$ cat config.mk
export PLATFORM = ihp-sg13g2
export DESIGN_NAME = al422_pixel_writer_3bytes
export DESIGN_NICKNAME = d
export VERILOG_FILES = /design/src/rtl/al422_pixel_writer_3bytes.sv
export SDC_FILE = /design/constraint.sdc
export NUM_CORES = 1
export LEC_CHECK = 0
export BUFFER_PORTS_ARGS = -buffer_cell sg13g2_buf_4
export CAP_MARGIN = 0
export CORE_MARGIN = 25
export CORE_UTILIZATION = 40
export CTS_CLUSTER_DIAMETER = 50
export DETAILED_ROUTE_END_ITERATION = 16
export GPL_TIMING_DRIVEN = 0
export PLACE_DENSITY_LB_ADDON = 0.3
export SLEW_MARGIN = 30
export SYNTH_ARGS = -nofsm -noshare
export SYNTH_HDL_FRONTEND = slang
export SYNTH_SLANG_ARGS = --single-unit
$ cat constraint.sdc
create_clock -name in_clk -period 3.2 [get_ports in_clk]
set_clock_uncertainty 0.1 [all_clocks]
set_input_delay 0.64 -clock in_clk [delete_from_list [all_inputs] [get_ports in_clk]]
set_output_delay 0.64 -clock in_clk [all_outputs]
set_load 0.03 [all_outputs]
$ cat src/rtl/al422_pixel_writer_3bytes.sv
// al422_pixel_writer_3bytes: serialises 24-bit RGB pixels into R,G,B bytes on the AL422 write port.
// Optional test pattern source enabled by defining AL422_WRITER_TEST_PATTERN_EN.
module al422_pixel_writer_3bytes #(
    parameter int PIXELS_PER_FRAME = 2048,
    parameter int WRST_CYCLES = 4
) (
    input  logic        in_clk,
    input  logic        in_rst,
    input  logic        frame_start,
    input  logic        frame_abort,
    input  logic [23:0] pix_data,
    input  logic        pix_valid,
`ifdef AL422_WRITER_TEST_PATTERN_EN
    input  logic        test_mode,
`endif
    output logic        pix_ready,
    output logic [7:0]  al_data,
    output logic        al_we_n,
    output logic        al_wrst_n,
    output logic        busy,
    output logic        frame_done
);
    localparam int CW = $clog2(PIXELS_PER_FRAME + 1);
    localparam int WW = $clog2(WRST_CYCLES + 1);
    localparam logic [CW-1:0] PPF = CW'(PIXELS_PER_FRAME);
    localparam logic [WW-1:0] WLAST = WW'(WRST_CYCLES - 1);
    typedef enum logic [1:0] {IDLE, WRST, STREAM, DONE} state_t;
    state_t state, state_nx;
    logic [CW-1:0] pix_cnt, pix_cnt_nx;
    logic [WW-1:0] wrst_cnt, wrst_cnt_nx;
    logic [1:0] byte_idx, byte_idx_nx;
    logic sending, sending_nx;
    logic [15:0] gb, gb_nx;
    logic [7:0] al_data_nx;
    logic we_n_nx, wrst_n_nx, slot_nx, ready_nx, acc;
    logic [23:0] src;
`ifdef AL422_WRITER_TEST_PATTERN_EN
    logic slot;
    logic [7:0] pc8;
    assign pc8 = 8'(pix_cnt);
`endif
    always_comb begin
        state_nx = state;
        pix_cnt_nx = pix_cnt;
        wrst_cnt_nx = wrst_cnt;
        byte_idx_nx = byte_idx;
        sending_nx = sending;
        gb_nx = gb;
        al_data_nx = al_data;
        we_n_nx = 1'b1;
        wrst_n_nx = 1'b1;
        acc = pix_ready & pix_valid;
        src = pix_data;
`ifdef AL422_WRITER_TEST_PATTERN_EN
        if (slot & test_mode & ~pix_ready) begin
            acc = 1'b1;
            src = {pc8, ~pc8, {8{pix_cnt[0]}}};
        end
`endif
        case (state)
            IDLE: if (frame_start) begin
                state_nx = WRST;
                wrst_cnt_nx = '0;
                wrst_n_nx = 1'b0;
            end
            WRST: if (wrst_cnt == WLAST) begin
                state_nx = STREAM;
                pix_cnt_nx = '0;
                sending_nx = 1'b0;
                byte_idx_nx = '0;
            end else begin
                wrst_cnt_nx = wrst_cnt + 1'b1;
                wrst_n_nx = 1'b0;
            end
            STREAM: if (acc) begin
                al_data_nx = src[23:16];
                gb_nx = src[15:0];
                we_n_nx = 1'b0;
                sending_nx = 1'b1;
                byte_idx_nx = '0;
                pix_cnt_nx = pix_cnt + 1'b1;
            end else if (sending && byte_idx != 2'd2) begin
                // once R is out, G and B follow unconditionally
                byte_idx_nx = byte_idx + 1'b1;
                al_data_nx = (byte_idx == 2'd0) ? gb[15:8] : gb[7:0];
                we_n_nx = 1'b0;
            end else begin
                sending_nx = 1'b0;
                byte_idx_nx = '0;
                state_nx = (sending && pix_cnt == PPF) ? DONE : STREAM;
            end
            DONE: state_nx = IDLE;
        endcase
        if (frame_abort) begin
            state_nx = IDLE;
            we_n_nx = 1'b1;
            wrst_n_nx = 1'b1;
            sending_nx = 1'b0;
            byte_idx_nx = '0;
        end
        slot_nx = (state_nx == STREAM) && (pix_cnt_nx < PPF) && (!sending_nx || byte_idx_nx == 2'd2);
`ifdef AL422_WRITER_TEST_PATTERN_EN
        ready_nx = slot_nx & ~test_mode;
`else
        ready_nx = slot_nx;
`endif
    end
    always_ff @(posedge in_clk) begin
        if (in_rst) begin
            state <= IDLE;
            pix_cnt <= '0;
            wrst_cnt <= '0;
            byte_idx <= '0;
            sending <= 1'b0;
            gb <= '0;
            al_data <= 8'h00;
            al_we_n <= 1'b1;
            al_wrst_n <= 1'b1;
            pix_ready <= 1'b0;
            busy <= 1'b0;
            frame_done <= 1'b0;
`ifdef AL422_WRITER_TEST_PATTERN_EN
            slot <= 1'b0;
`endif
        end else begin
            state <= state_nx;
            pix_cnt <= pix_cnt_nx;
            wrst_cnt <= wrst_cnt_nx;
            byte_idx <= byte_idx_nx;
            sending <= sending_nx;
            gb <= gb_nx;
            al_data <= al_data_nx;
            al_we_n <= we_n_nx;
            al_wrst_n <= wrst_n_nx;
            pix_ready <= ready_nx;
            busy <= state_nx != IDLE;
            frame_done <= state_nx == DONE;
`ifdef AL422_WRITER_TEST_PATTERN_EN
            slot <= slot_nx;
`endif
        end
    end
endmodule

---- After elaboration in Yosys (flattened, before gate mapping) ----
Cells that the tools add are included.
Widths: inputs -> output; s select.
storage, ports and cells
  register bits ........................... 49
  bits in latches ......................... 0
  RAM bits ................................ 0
  ROM bits ................................ 0
  output and inout port bits .............. 13
  memories ................................ 0
cells by class
  add/subtract/negate cells ............... 3
  multiply operators ...................... 0
  div/mod/pow operators ................... 0
  $lt $le $gt $ge ......................... 1
  equal/unequal tests ..................... 11
  shift-type cells ........................ 0
  mux-type cells .......................... 31
  bitwise gates (word level) .............. 2
  reductions and logical operators ........ 16
operators by type and width
  kind                   count
  $mux 12                2
  $mux 8                 3
  $pmux 12 s2            1
  $mux 2                 9
  $add 12x1->12 const B  1
  $eq 12x12->1 const B   1
  $lt 12x12->1 const B   1
  $eq 2x2->1 const B     5
  $mux 1                 9
  $pmux 2 s4             1
  $mux 3                 2
  $ne 2x2->1 const B     3
  $pmux 3 s2             1
  $reduce_bool 2->1      3
  $logic_and 1x1->1      4
  $logic_not 2->1        2
  $pmux 1 s2             2
  $pmux 2 s2             1
  $reduce_and 2->1       2
  $add 3x1->3 const B    1
  $eq 3x2->1 const B     1
  $reduce_and 3->1       1
  $reduce_or 3->1        1
  $add 2x1->2 const B    1
  6 further kinds        6

---- Logic depth before layout (Yosys ltp) ----
Gate-level depths: netlist of run 1.
  word-level depth ........................ 10
  gate-level depth with buffers ........... 7
  mapped depth without buffers ............ 4

---- Least setup slack after synthesis of run 1 ----
No wires, ideal clock.
  path kind ............................... input-to-reg
  start point ............................. input pix_valid
  end point ............................... register pix_cnt[2]
  setup time .............................. 0.117 ns
  data arrival time ....................... 1.302 ns
  required time ........................... 2.983 ns
  setup slack ............................. 1.681 ns
  stages .................................. 6
  path through ............................ and2_1 -> buf_1 -> nand2_2 -> buf_1 -> nor4_1 -> a21o_1
on the way
  cells in the longest elaborated chain, start to end .. 3
ends and longest elaborated chain
  what                    line  source
  start: declaration      12    input logic pix_valid,
  $and 1x1->1             52    acc = pix_ready & pix_valid;
  $mux 12                 75    STREAM: if (acc) begin
  $pmux 12 s2             60    case (state)
  end signal: assignment  127   pix_cnt <= pix_cnt_nx;
  end: declaration        29    logic [CW-1:0] pix_cnt, pix_cnt_nx;
No other way between the ends.
A chain may end at the register's enable or synchronous reset.

---- Worst setup path in the final report of run 1 ----
Same ends and word-level chain as after synthesis.

==> load_flow_metrics.sql, run 1 <==
INSERT INTO impl_metrics (metric_group, metric, value, unit) VALUES
('setup_path', 'critical_path_required', '3.22', 'ns'),
('route', 'vias_per_cell', '5.59', ''),
('synth', 'yosysTopAreaCellShare', '50.7', '%'),
('pwr', 'power.net_switching', '0.171', 'mW'),
('synth', 'seq_area_frac_synth', '50.7', '%'),
('pwr', 'power.share.clock', '23.0', '%'),
('setup_path', 'critPathTopFamily', 'buffers and inverters', ''),
('layout', 'num-nets-final', '438', ''),
('cts', 'cts_repair_resize_count', '0', ''),
('placement', 'post-dp-hpwl', '7830', 'µm'),
('cts', 'postCtsSetupRepairBufs', '0', ''),
('outcome', 'outcome', 'finished, final reports clean', ''),
('synth', 'synth_top_area_cell', 'dfrbpq_1', ''),
('synth', 'synth.yosys.warnings', '1', ''),
('synth', 'netlist_area', '4730', 'µm²'),
('synth', 'synth_area_leaders', 'dfrbpq_1, a21oi_1, nand2_1', ''),
('cts', 'post_cts_hold_buffer_count', '0', ''),
('floorplan', 'rows', '28', ''),
('setup_path', 'worst-setup-path-type', 'input pin to flip-flop', ''),
('global_route', 'grt_max_degree', '9', ''),
('route', 'antenna_left', '0', ''),
('route', 'dr.pass1.iters', '4', ''),
('setup_path', 'worst_path_largest_cell_delay', '0.16', 'ns'),
('timing', 'final-max-slew-violation-count', '0', ''),
('cts', 'clk_pin_slew_worst_paths', '0.05', 'ns'),
('timing', 'setup-tns-final', '0', 'ns'),
('timing', 'max_clock_freq', '590', 'MHz'),
('setup_path', 'crit_fanout', '8', ''),
('cts', 'clock_tree.htree_level_count', '3', ''),
('floorplan', 'dieHeight', '159', 'µm'),
('timing', 'setup_viol_count_final', '0', ''),
('timing', 'period_share', '53.0', '%'),
('global_route', 'grt_util_all_layers', '5.30', '%'),
('pwr', 'p_sw_share', '15.2', '%'),
('floorplan', 'floorplan.io_pins', '42', ''),
('floorplan', 'starting_density_of_the_core', '41.4', '%'),
('synth', 'synth_cell_type_count', '32', ''),
('global_route', 'grt_pass1_wl', '15400', 'µm'),
('setup_path', 'worst_setup_path_end_kind', 'flip-flop', ''),
('global_route', 'grt_antenna_before_repair', '0', ''),
('placement', 'count_of_port_buffers_added_during_placement', '40', ''),
('synth', 'postSynthAreaPerCell', '16.2', 'µm²'),
('setup_path', 'reg2reg_slack', '1.58', 'ns'),
('timing', 'period_minus_slack', '1.70', 'ns'),
('route', 'post_detailed_route_wirelength_per_cell', '23.7', 'µm'),
('setup_path', 'cell_by_cell_trace_of_the_critical_path', 'buf_4 > and2_1 > buf_1 > nand2_2 > buf_1 > buf_1 > buf_1 > nor4_1 > a21o_1', ''),
('setup_path', 'crit_path_start_kind', 'input pin', ''),
('cts', 'clock_tree.root_cell', 'buf_4', ''),
('timing', 'final-hold-violation-count', '0', ''),
('setup_path', 'cell_repeated_most_along_the_worst_path', 'buf_1', ''),
('timing', 'worst_slew_pin_tran', '0.258', 'ns'),
('pwr', 'peak_vdd_ir', '1950', 'µV'),
('timing', 'worst_case_headroom_to_the_max_slew_limit', '89.7', '%'),
('layout', 'layout-area-overhead-vs-synth', '25.8', '%'),
('setup_path', 'cp_num_buf_inv', '5', ''),
('timing', 'final.hold.worst_slack', '0.202', 'ns'),
('placement', 'gp_congestion', '0.473', ''),
('worst_hold_path', 'worst_hold_path_type', 'flip-flop to flip-flop', ''),
('job', 'maxCapViolations', '0', ''),
('timing', 'fanout_violations', '0', ''),
('cts', 'cts_sinks', '49', ''),
('floorplan', 'core-area', '11400', 'µm²'),
('route', 'drt_first_iter_violations', '133', ''),
('cts', 'clk-insertion-delay-late', '0.23', 'ns'),
('pwr', 'powerDensity', '189', 'nW/µm²'),
('cts', 'cts-buffers-inserted', '9', ''),
('floorplan', 'fp.dieW', '159', 'µm'),
('global_route', 'grt_pass1_vias', '2333', ''),
('timing', 'rsz0062_at_grt', 'no', ''),
('floorplan', 'die_area', '25200', 'µm²'),
('cts', 'cts.path.max_buffers', '2', '');
==> cell type report <==
type | instances | area, µm²
fillers | 688 | 5480
clock buffers | 9 | 131
repair buffers | 57 | 704
plain buffers | 18 | 163
inverters | 11 | 59.9
flip-flops and latches | 49 | 2400
tie cells | 49 | 356
multi-input cells | 214 | 2100
clock inverters | 7 | 38.1
==> worst paths after layout <==
check | start | to | cells past startpoint
max | pix_valid | pix_cnt[2]$_SDFFE_PP0P_ | 9
min | wrst_cnt[2]$_SDFFE_PP0P_ | wrst_cnt[2]$_SDFFE_PP0P_ | 2
max reg2reg | state[0]$_SDFF_PP0_ | pix_cnt[3]$_SDFFE_PP0P_ | 9
min reg2reg | wrst_cnt[2]$_SDFFE_PP0P_ | wrst_cnt[2]$_SDFFE_PP0P_ | 2
==> per-layer routing <==
layer,vias to the layer above,GRT usage [%],wire (µm)
Metal5,-,0,0
Metal4,0,0,168
Metal3,37,8.16,4190
Metal2,1033,13.6,5480
Metal1,1244,-,-
==> worst reg2reg max path, stage delays in order, from the launching register on <==
cell,delay (ns)
dfrbpq_1,0.18
buf_4,0.09
nand2b_1,0.09
buf_4,0.08
buf_1,0.14
nor2_2,0.23
buf_8,0.14
buf_1,0.17
nand2b_1,0.09
a221oi_1,0.15
==> logic make-up (layout without fill, tap and decap cells) <==
family / Yosys count / after routing / synth area share (%)
and+or+nand+nor: 126 / 126 / 23.8
DFF: 49 / 49 / 50.7
muxes: 13 / 13 / 4.98
AOI/OAI and AO/OA: 75 / 75 / 15.6
buffers and inverters: 29 / 102 / 4.71
other: 1 / 49 / 0.153
==> sequential cells by signal (all words and copies together) (netlist names) <==
| signal | cells |
|---|---|
| frame_done | 1 |
| byte_idx | 2 |
| sending | 1 |
| pix_cnt | 12 |
| wrst_cnt | 3 |
| state | 2 |
| al_data | 8 |
| gb | 16 |
| pix_ready | 1 |
| al_we_n | 1 |
| al_wrst_n | 1 |
| busy | 1 |
==> placed cells by master (no fill, tap or decap) <==
| cell | count |
|---|---|
| nand3_1 | 14 |
| nand2_1 | 43 |
| and4_1 | 2 |
| dfrbpq_1 | 49 |
| a221oi_1 | 6 |
| a21oi_2 | 1 |
| nand4_1 | 5 |
| and3_1 | 1 |
| or4_1 | 2 |
| buf_1 | 31 |
| buf_8 | 1 |
| nor4_1 | 6 |
| or3_1 | 1 |
| inv_1 | 18 |
| nand2_2 | 1 |
| o21ai_1 | 20 |
| nand2b_1 | 7 |
| a21oi_1 | 42 |
| a21o_1 | 5 |
| nor3_1 | 3 |
| a22oi_1 | 1 |
| tiehi | 49 |
| nor2_1 | 5 |
| nand3b_1 | 4 |
| or2_1 | 4 |
| nor2b_2 | 1 |
| mux2_1 | 13 |
| and2_1 | 12 |
| buf_4 | 51 |
| nor2b_1 | 13 |
| nor2_2 | 2 |
| buf_2 | 1 |
==> power by group through the flow <==
| stage | Clock, mW | Sequential [mW] | Combinational (mW) |
|---|---|---|---|
| 6_report | 0.259 | 0.824 | 0.0438 |
| 5_1_grt | 0.287 | 0.823 | 0.0483 |
| 4_1_cts | 0.265 | 0.824 | 0.0431 |
| 3_5_place_dp | 0 | 0.837 | 0.0429 |
| 3_3_place_gp | 0 | 0.837 | 0.0413 |
| 2_1_floorplan | 0 | 0.838 | 0.0166 |
==> through the flow <==
stage | area, µm² | cells | power [mW] | util [%] | setup slack [ns]
6_report | 5950 | 414 | 1.13 | 52.1 | 1.50
5_1_grt | 5950 | 414 | 1.16 | 52.1 | 1.41
4_1_cts | 5950 | 414 | 1.13 | 52.1 | 1.52
3_5_place_dp | 5790 | 398 | 0.880 | 50.6 | 1.28
3_3_place_gp | 5660 | 381 | 0.878 | 49.5 | 1.41
2_1_floorplan | 5080 | 341 | 0.854 | - | 1.68
==> synthesized netlist by cell type, drive strengths merged <==
cell    instances
o21ai          20
nor4            6
nand2          44
and2           12
and4            2
nand3b          4
nand2b          7
mux2           13
or2             4
buf            18
or4             2
a22oi           1
nand4           5
nor2b          14
tiehi           1
nor3            3
or3             1
a21oi          43
dfrbpq         49
a221oi          6
inv            11
and3            1
a21o            5
nor2            7
nand3          14
Power figures use the tool's default switching activity.
==> inputs of run 2 (changes only) <==
==> constraint.sdc (replaced) <==
create_clock -name in_clk -period 1.6 [get_ports in_clk]
set_clock_uncertainty 0.1 [all_clocks]
set_input_delay 0.32 -clock in_clk [delete_from_list [all_inputs] [get_ports in_clk]]
set_output_delay 0.32 -clock in_clk [all_outputs]
set_load 0.03 [all_outputs]
==> run 2 against run 1 <==
- global-route usage about the same
- largest power group unchanged
- via count is 0.43% higher
- cell count is 0.24% higher
- sequential share of layout area decreased by 0.061 points
- largest cell class unchanged
- clock power grew 98%
- critical path type is now flip-flop to flip-flop
- non-clock buffer count grew 1
- design area is 0.15% higher
- critical path depth is 1 lower
- hold slack worse by 0.049 ns
==> load_flow_metrics.sql, run 2 (synthesis results as in run 1) <==
INSERT INTO impl_metrics (metric_group, metric, value, unit) VALUES
('route', 'post_detailed_route_wirelength_per_cell', '23.9', 'µm'),
('placement', 'count_of_port_buffers_added_during_placement', '40', ''),
('setup_path', 'r2r_cells', '8', ''),
('layout', 'biggestRegsByFlops', 'gb (16), pix_cnt (12), al_data (8)', ''),
('global_route', 'grt_antenna_before_repair', '0', ''),
('cts', 'clk-insertion-delay-late', '0.23', 'ns'),
('layout', 'number_of_flip_flops_under_the_largest_register_name', '16', ''),
('setup_path', 'critical_path.reg2reg.startpoint', 'state[0]$_SDFF_PP0_', ''),
('cts', 'clk_pin_slew_worst_paths', '0.06', 'ns'),
('floorplan', 'tapcell.inserted', '0', ''),
('layout', 'layout-area-overhead-vs-synth', '26.0', '%'),
('floorplan', 'fp.dieW', '159', 'µm'),
('timing', 'fanout_violations', '0', ''),
('cts', 'tritoncts_clock_tree', 'done', ''),
('placement', 'post-dp-hpwl', '7830', 'µm'),
('cts', 'cts_sinks', '49', ''),
('worst_hold_path', 'hold_end', 'gb[14]$_SDFFE_PP0P_', ''),
('cts', 'post_cts_hold_buffer_count', '0', ''),
('global_route', 'globalRoute.totalOverflow', '0', ''),
('global_route', 'grt_pass1_wl', '15400', 'µm'),
('layout', 'post_route_cells_drive_above_1_share', '14.2', '%'),
('worst_hold_path', 'min_delay_path_depth', '3', ''),
('timing', 'final-hold-violation-count', '0', ''),
('cts', 'cts.path.max_buffers', '2', ''),
('pwr', 'peak_vdd_ir', '4200', 'µV'),
('cts', 'clock_tree.htree_level_count', '3', ''),
('route', 'antenna_left', '0', ''),
('floorplan', 'die_area', '25200', 'µm²'),
('route', 'wl_metal2', '5490', 'µm'),
('setup_path', 'crit_fanout', '8', ''),
('global_route', 'grt_max_degree', '9', ''),
('pwr', 'powerDensity', '377', 'nW/µm²'),
('route', 'drt_first_iter_violations', '134', ''),
('layout', 'most_frequent_cells_in_the_layout', 'buf_4, dfrbpq_1, tiehi', ''),
('timing', 'worst_case_headroom_to_the_max_slew_limit', '89.3', '%'),
('setup_path', 'worst_setup_path_end_kind', 'flip-flop', ''),
('outcome', 'outcome', 'finished, final reports clean', ''),
('floorplan', 'dieHeight', '159', 'µm'),
('layout', 'num-nets-final', '439', ''),
('setup_path', 'reg2reg_slack', '0.12', 'ns'),
('setup_path', 'critical_path_required', '1.58', 'ns'),
('route', 'totalWireLength', '9920', 'µm'),
('setup_path', 'reg2reg_to', 'pix_cnt[9]$_SDFFE_PP0P_', ''),
('setup_path', 'crit_path_start_kind', 'flip-flop', ''),
('worst_hold_path', 'hold_wc_startpoint', 'pix_data[14]', ''),
('floorplan', 'core-area', '11400', 'µm²'),
('floorplan', 'floorplan.io_pins', '42', ''),
('layout', 'layout_commonest_cell', 'buf_4', ''),
('timing', 'rsz0062_at_grt', 'no', ''),
('route', 'metal4WireLength', '192', 'µm'),
('timing', 'worst_slew_pin_tran', '0.268', 'ns'),
('pwr', 'pleak', '362', 'nW'),
('placement', 'pre_cts_slack', '0.00111', 'ns'),
('placement', 'gp_congestion', '0.473', ''),
('floorplan', 'starting_density_of_the_core', '41.4', '%'),
('timing', 'final-max-slew-violation-count', '0', ''),
('floorplan', 'rows', '28', ''),
('timing', 'setup-tns-final', '0', 'ns'),
('timing', 'period_minus_slack', '1.48', 'ns'),
('timing', 'max_clock_freq', '677', 'MHz'),
('cts', 'cts-buffers-inserted', '9', ''),
('route', 'vias_per_cell', '5.60', ''),
('job', 'maxCapViolations', '0', ''),
('timing', 'setup_viol_count_final', '0', ''),
('route', 'metal3RoutedLength', '4240', 'µm'),
('layout', 'largest_register_by_flop_count', 'gb', ''),
('setup_path', 'arrival_time_of_data_at_the_critical_path_endpoint', '1.46', 'ns'),
('route', 'vias', '2324', ''),
('route', 'dr.pass1.iters', '4', ''),
('global_route', 'grt_pass1_vias', '2350', ''),
('worst_hold_path', 'worst_hold_path_type', 'input pin to flip-flop', ''),
('timing', 'period_share', '92.3', '%'),
('route', 'drt_drc_violations_left', '0', ''),
('global_route', 'grt_util_all_layers', '5.31', '%'),
('setup_path', 'worst-setup-path-type', 'flip-flop to flip-flop', ''),
('layout', 'diodes', '0', ''),
('cts', 'clock_tree.root_cell', 'buf_4', ''),
('timing', 'setup_slack', '0.122', 'ns');
==> run 2: layout make-up <==
cell class | instances | area (µm²)
Buffer | 18 | 163
Clock buffer | 9 | 131
Clock inverter | 7 | 38.1
Fill cell | 687 | 5470
Inverter | 11 | 59.9
Multi-Input combinational cell | 214 | 2100
Sequential cell | 49 | 2400
Tie cell | 49 | 356
Timing Repair Buffer | 58 | 713
==> run 2: worst max-delay path, cell delays in order, from the launching register on <==
cell	delay, ns
dfrbpq_1	0.18
buf_4	0.09
nand2b_1	0.09
buf_4	0.08
buf_1	0.14
nor2_2	0.14
buf_1	0.20
nand3_1	0.12
a221oi_1	0.18
==> run 2: how the worst max path moves through the flow <==
stage                                   end                start  slack, ns
global route        pix_cnt[2]$_SDFFE_PP0P_  state[1]$_SDFF_PP0_       0.01
floorplan           pix_cnt[2]$_SDFFE_PP0P_            pix_valid       0.40
global placement    pix_cnt[2]$_SDFFE_PP0P_            pix_valid       0.13
CTS                 pix_cnt[3]$_SDFFE_PP0P_  state[0]$_SDFF_PP0_       0.09
detailed placement  pix_cnt[2]$_SDFFE_PP0P_            pix_valid      0.001
finish              pix_cnt[9]$_SDFFE_PP0P_  state[0]$_SDFF_PP0_       0.12
==> run 2: where the power goes <==
part	internal (mW)	total, mW	switching (mW)
clock	0.221	0.513	0.292
sequential	1.65	1.65	0.00145
combinational	0.0438	0.0873	0.0435
total	1.91	2.25	0.337
==> run 2: metrics by stage <==
step | total power [mW] | instance area [µm²] | std cells | utilization, % | hold WS (ns)
floorplan | 1.71 | 5080 | 341 | - | 0.156
global placement | 1.76 | 5660 | 381 | 49.5 | 0.178
detailed placement | 1.76 | 5790 | 398 | 50.6 | 0.186
CTS | 2.26 | 5960 | 415 | 52.2 | 0.141
global route | 2.32 | 5960 | 415 | 52.2 | 0.128
finish | 2.25 | 5960 | 415 | 52.2 | 0.153
==> run 2: timing repair <==
item,CTS,global route
resized for setup,0,1
setup buffers,1,0
setup endpoints to repair,1,1
pin swaps,1,0
==> run 2: per-layer routing <==
metal | vias up | track usage, % | share of wire, %
Metal2 | 1036 | 13.6 | 55
Metal3 | 39 | 8.24 | 43
Metal4 | 0 | 0 | 1.9
Metal1 | 1249 | - | -
Metal5 | - | 0 | 0
==> inputs of run 3 (changes only) <==
==> constraint.sdc (replaced) <==
create_clock -name in_clk -period 1.4 [get_ports in_clk]
set_clock_uncertainty 0.1 [all_clocks]
set_input_delay 0.28 -clock in_clk [delete_from_list [all_inputs] [get_ports in_clk]]
set_output_delay 0.28 -clock in_clk [all_outputs]
set_load 0.03 [all_outputs]
==> run 3 against run 2 <==
- sequential power grew 14%
- global-route usage hardly changed
- combinational power is 16% higher
- core utilization increased by 0.59 points
- non-clock buffer count rose by 1
- maximum frequency up 11%
- first-iteration DRC count down 24%
- critical endpoint unchanged
- largest cell class unchanged
- highest routed layer unchanged
==> load_flow_metrics.sql, run 3 (synthesis results as in run 1) <==
INSERT INTO impl_metrics (metric_group, metric, value, unit) VALUES
('route', 'vias', '2326', ''),
('pwr', 'peak_vdd_ir', '4660', 'µV'),
('setup_path', 'crit_path_start_kind', 'flip-flop', ''),
('cts', 'post_cts_hold_buffer_count', '0', ''),
('timing', 'setup_slack', '0.0727', 'ns'),
('floorplan', 'die_area', '25200', 'µm²'),
('route', 'antenna_left', '0', ''),
('timing', 'rsz0062_at_grt', 'no', ''),
('setup_path', 'critical_path_required', '1.38', 'ns'),
('layout', 'number_of_flip_flops_under_the_largest_register_name', '16', ''),
('cts', 'cts-buffers-inserted', '9', ''),
('global_route', 'globalRoutemetal2Util', '13.6', '%'),
('setup_path', 'reg2reg_slack', '0.07', 'ns'),
('cts', 'clk_pin_slew_worst_paths', '0.06', 'ns'),
('layout', 'layout-area-overhead-vs-synth', '27.4', '%'),
('setup_path', 'worst-setup-path-type', 'flip-flop to flip-flop', ''),
('route', 'totalWireLength', '9980', 'µm'),
('layout', 'layout_commonest_cell', 'buf_4', ''),
('layout', 'num-fill-cells', '686', ''),
('job', 'maxCapViolations', '0', ''),
('pwr', 'powerDensity', '427', 'nW/µm²'),
('layout', 'largest_register_by_flop_count', 'gb', ''),
('floorplan', 'rows', '28', ''),
('timing', 'max_clock_freq', '753', 'MHz'),
('setup_path', 'arrival_time_of_data_at_the_critical_path_endpoint', '1.31', 'ns'),
('pwr', 'pleak', '359', 'nW'),
('cts', 'cts.path.max_buffers', '2', ''),
('setup_path', 'r2r_cells', '8', ''),
('worst_hold_path', 'hold_end', 'gb[12]$_SDFFE_PP0P_', ''),
('layout', 'register_area', '2400', 'µm²'),
('layout', 'diodes', '0', ''),
('cts', 'clk-insertion-delay-late', '0.24', 'ns'),
('cts', 'cts_sinks', '49', ''),
('timing', 'worst_case_headroom_to_the_max_slew_limit', '88.7', '%'),
('layout', 'multiInputGateArea', '2110', 'µm²'),
('setup_path', 'reg2reg_to', 'pix_cnt[9]$_SDFFE_PP0P_', ''),
('pwr', 'fin_total_pwr', '2.58', 'mW'),
('global_route', 'grt_use_metal3', '8.27', '%'),
('timing', 'final-hold-violation-count', '0', ''),
('floorplan', 'dieHeight', '159', 'µm'),
('setup_path', 'crit_fanout', '8', ''),
('placement', 'placed_cells_incl_taps', '398', ''),
('layout', 'layout.cells.non_filler', '416', ''),
('floorplan', 'core-area', '11400', 'µm²'),
('setup_path', 'critPathLaunch', 'state[0]$_SDFF_PP0_', ''),
('placement', 'pre_cts_slack', '-0.193', 'ns'),
('setup_path', 'worst_setup_path_end_kind', 'flip-flop', ''),
('cts', 'tritoncts_clock_tree', 'done', ''),
('placement', 'count_of_port_buffers_added_during_placement', '40', ''),
('global_route', 'grt_pass1_wl', '15500', 'µm'),
('placement', 'post-dp-hpwl', '7830', 'µm'),
('worst_hold_path', 'hold_wc_startpoint', 'pix_data[12]', ''),
('timing', 'worst_slew_pin_tran', '0.284', 'ns'),
('floorplan', 'tapcell.inserted', '0', ''),
('layout', 'final_core_utilization', '52.8', '%'),
('layout', 'biggestRegsByFlops', 'gb (16), pix_cnt (12), al_data (8)', ''),
('route', 'drt_drc_violations_left', '0', ''),
('layout', 'post_route_cells_drive_above_1_share', '16.6', '%'),
('cts', 'clock_tree.htree_level_count', '3', ''),
('route', 'post_detailed_route_wirelength_per_cell', '24.0', 'µm'),
('global_route', 'globalRoute.busiestLayer', 'Metal2', ''),
('layout', 'num-nets-final', '440', ''),
('floorplan', 'floorplan.io_pins', '42', ''),
('route', 'vias_per_cell', '5.59', ''),
('route', 'drt_first_iter_violations', '102', ''),
('global_route', 'globalRoute.totalOverflow', '0', ''),
('floorplan', 'fp.dieW', '159', 'µm'),
('route', 'dr.pass1.iters', '4', ''),
('global_route', 'grt_max_degree', '9', ''),
('worst_hold_path', 'worst_hold_path_type', 'input pin to flip-flop', ''),
('global_route', 'grt_pass1_vias', '2346', ''),
('timing', 'fanout_violations', '0', ''),
('layout', 'most_frequent_cells_in_the_layout', 'buf_4, tiehi, dfrbpq_1', ''),
('global_route', 'grt.metal4_usage', '0', '%'),
('global_route', 'grt_util_all_layers', '5.32', '%'),
('placement', 'gp_congestion', '0.473', ''),
('timing', 'final-max-slew-violation-count', '0', ''),
('floorplan', 'starting_density_of_the_core', '41.4', '%'),
('global_route', 'grt_antenna_before_repair', '0', ''),
('cts', 'clock_tree.root_cell', 'buf_4', ''),
('outcome', 'outcome', 'finished, final reports clean', ''),
('timing', 'setup_viol_count_final', '0', ''),
('worst_hold_path', 'min_delay_path_depth', '3', ''),
('timing', 'period_share', '94.8', '%'),
('setup_path', 'critical_path.reg2reg.startpoint', 'state[0]$_SDFF_PP0_', ''),
('timing', 'period_minus_slack', '1.33', 'ns');
run 3: final cells by class:
type / instances / share of cell area (%)
clock buffer: 9 / 2.17
multi-input combinational: 214 / 35.0
sequential: 49 / 39.8
inverter: 11 / 0.993
clock inverter: 7 / 0.632
timing repair buffer: 60 / 12.9
buffer: 17 / 2.59
tie: 49 / 5.90
run 3: what timing repair did:
item,in CTS,in global routing
setup buffers,2,1
endpoints found under the setup margin,19,29
pin swaps,1,3
gates resized for setup,5,12
run 3: per-stage QoR:
| stage | hold WS (ns) | TNS [ns] | instance area [µm²] |
|---|---|---|---|
| 3_5_place_dp | 0.186 | -2.70 | 5790 |
| 3_3_place_gp | 0.178 | -0.0261 | 5660 |
| 6_report | 0.113 | 0 | 6030 |
| 4_1_cts | 0.101 | 0 | 5980 |
| 2_1_floorplan | 0.156 | 0 | 5080 |
| 5_1_grt | 0.0875 | 0 | 6030 |
run 3: worst max-delay path by stage:
| stage | cells past startpoint | end | slack, ns |
|---|---|---|---|
| after floorplan | 6 | pix_cnt[2]$_SDFFE_PP0P_ | 0.22 |
| final | 8 | pix_cnt[9]$_SDFFE_PP0P_ | 0.07 |
| after global placement | 7 | pix_cnt[2]$_SDFFE_PP0P_ | -0.03 |
| after CTS | 4 | pix_cnt[9]$_SDFFE_PP0P_ | 0.007 |
| after global routing | 4 | pix_cnt[9]$_SDFFE_PP0P_ | 0.001 |
| after detailed placement | 9 | pix_cnt[3]$_SDFFE_PP0P_ | -0.19 |
run 3: routing by layer:
layer | up-vias | routed length, µm | part of all wire [%]
Metal1 | 1250 | - | -
Metal2 | 1048 | 5590 | 56
Metal5 | - | 0 | 0
Metal4 | 0 | 133 | 1.3
Metal3 | 28 | 4250 | 43
run 3: critical path: stages, from the launching register on:
cell      delay [ns]
dfrbpq_1        0.18
buf_4           0.09
nand2b_1        0.09
buf_4           0.08
buf_4           0.09
nor2_2          0.15
buf_8           0.13
nand3_1         0.08
a221oi_1        0.18
run 3: report_power, final:
group | internal (mW) | total, mW | switching (mW)
combinational | 0.0500 | 0.101 | 0.0504
sequential | 1.88 | 1.88 | 0.00167
clock | 0.253 | 0.593 | 0.340
total | 2.19 | 2.58 | 0.392
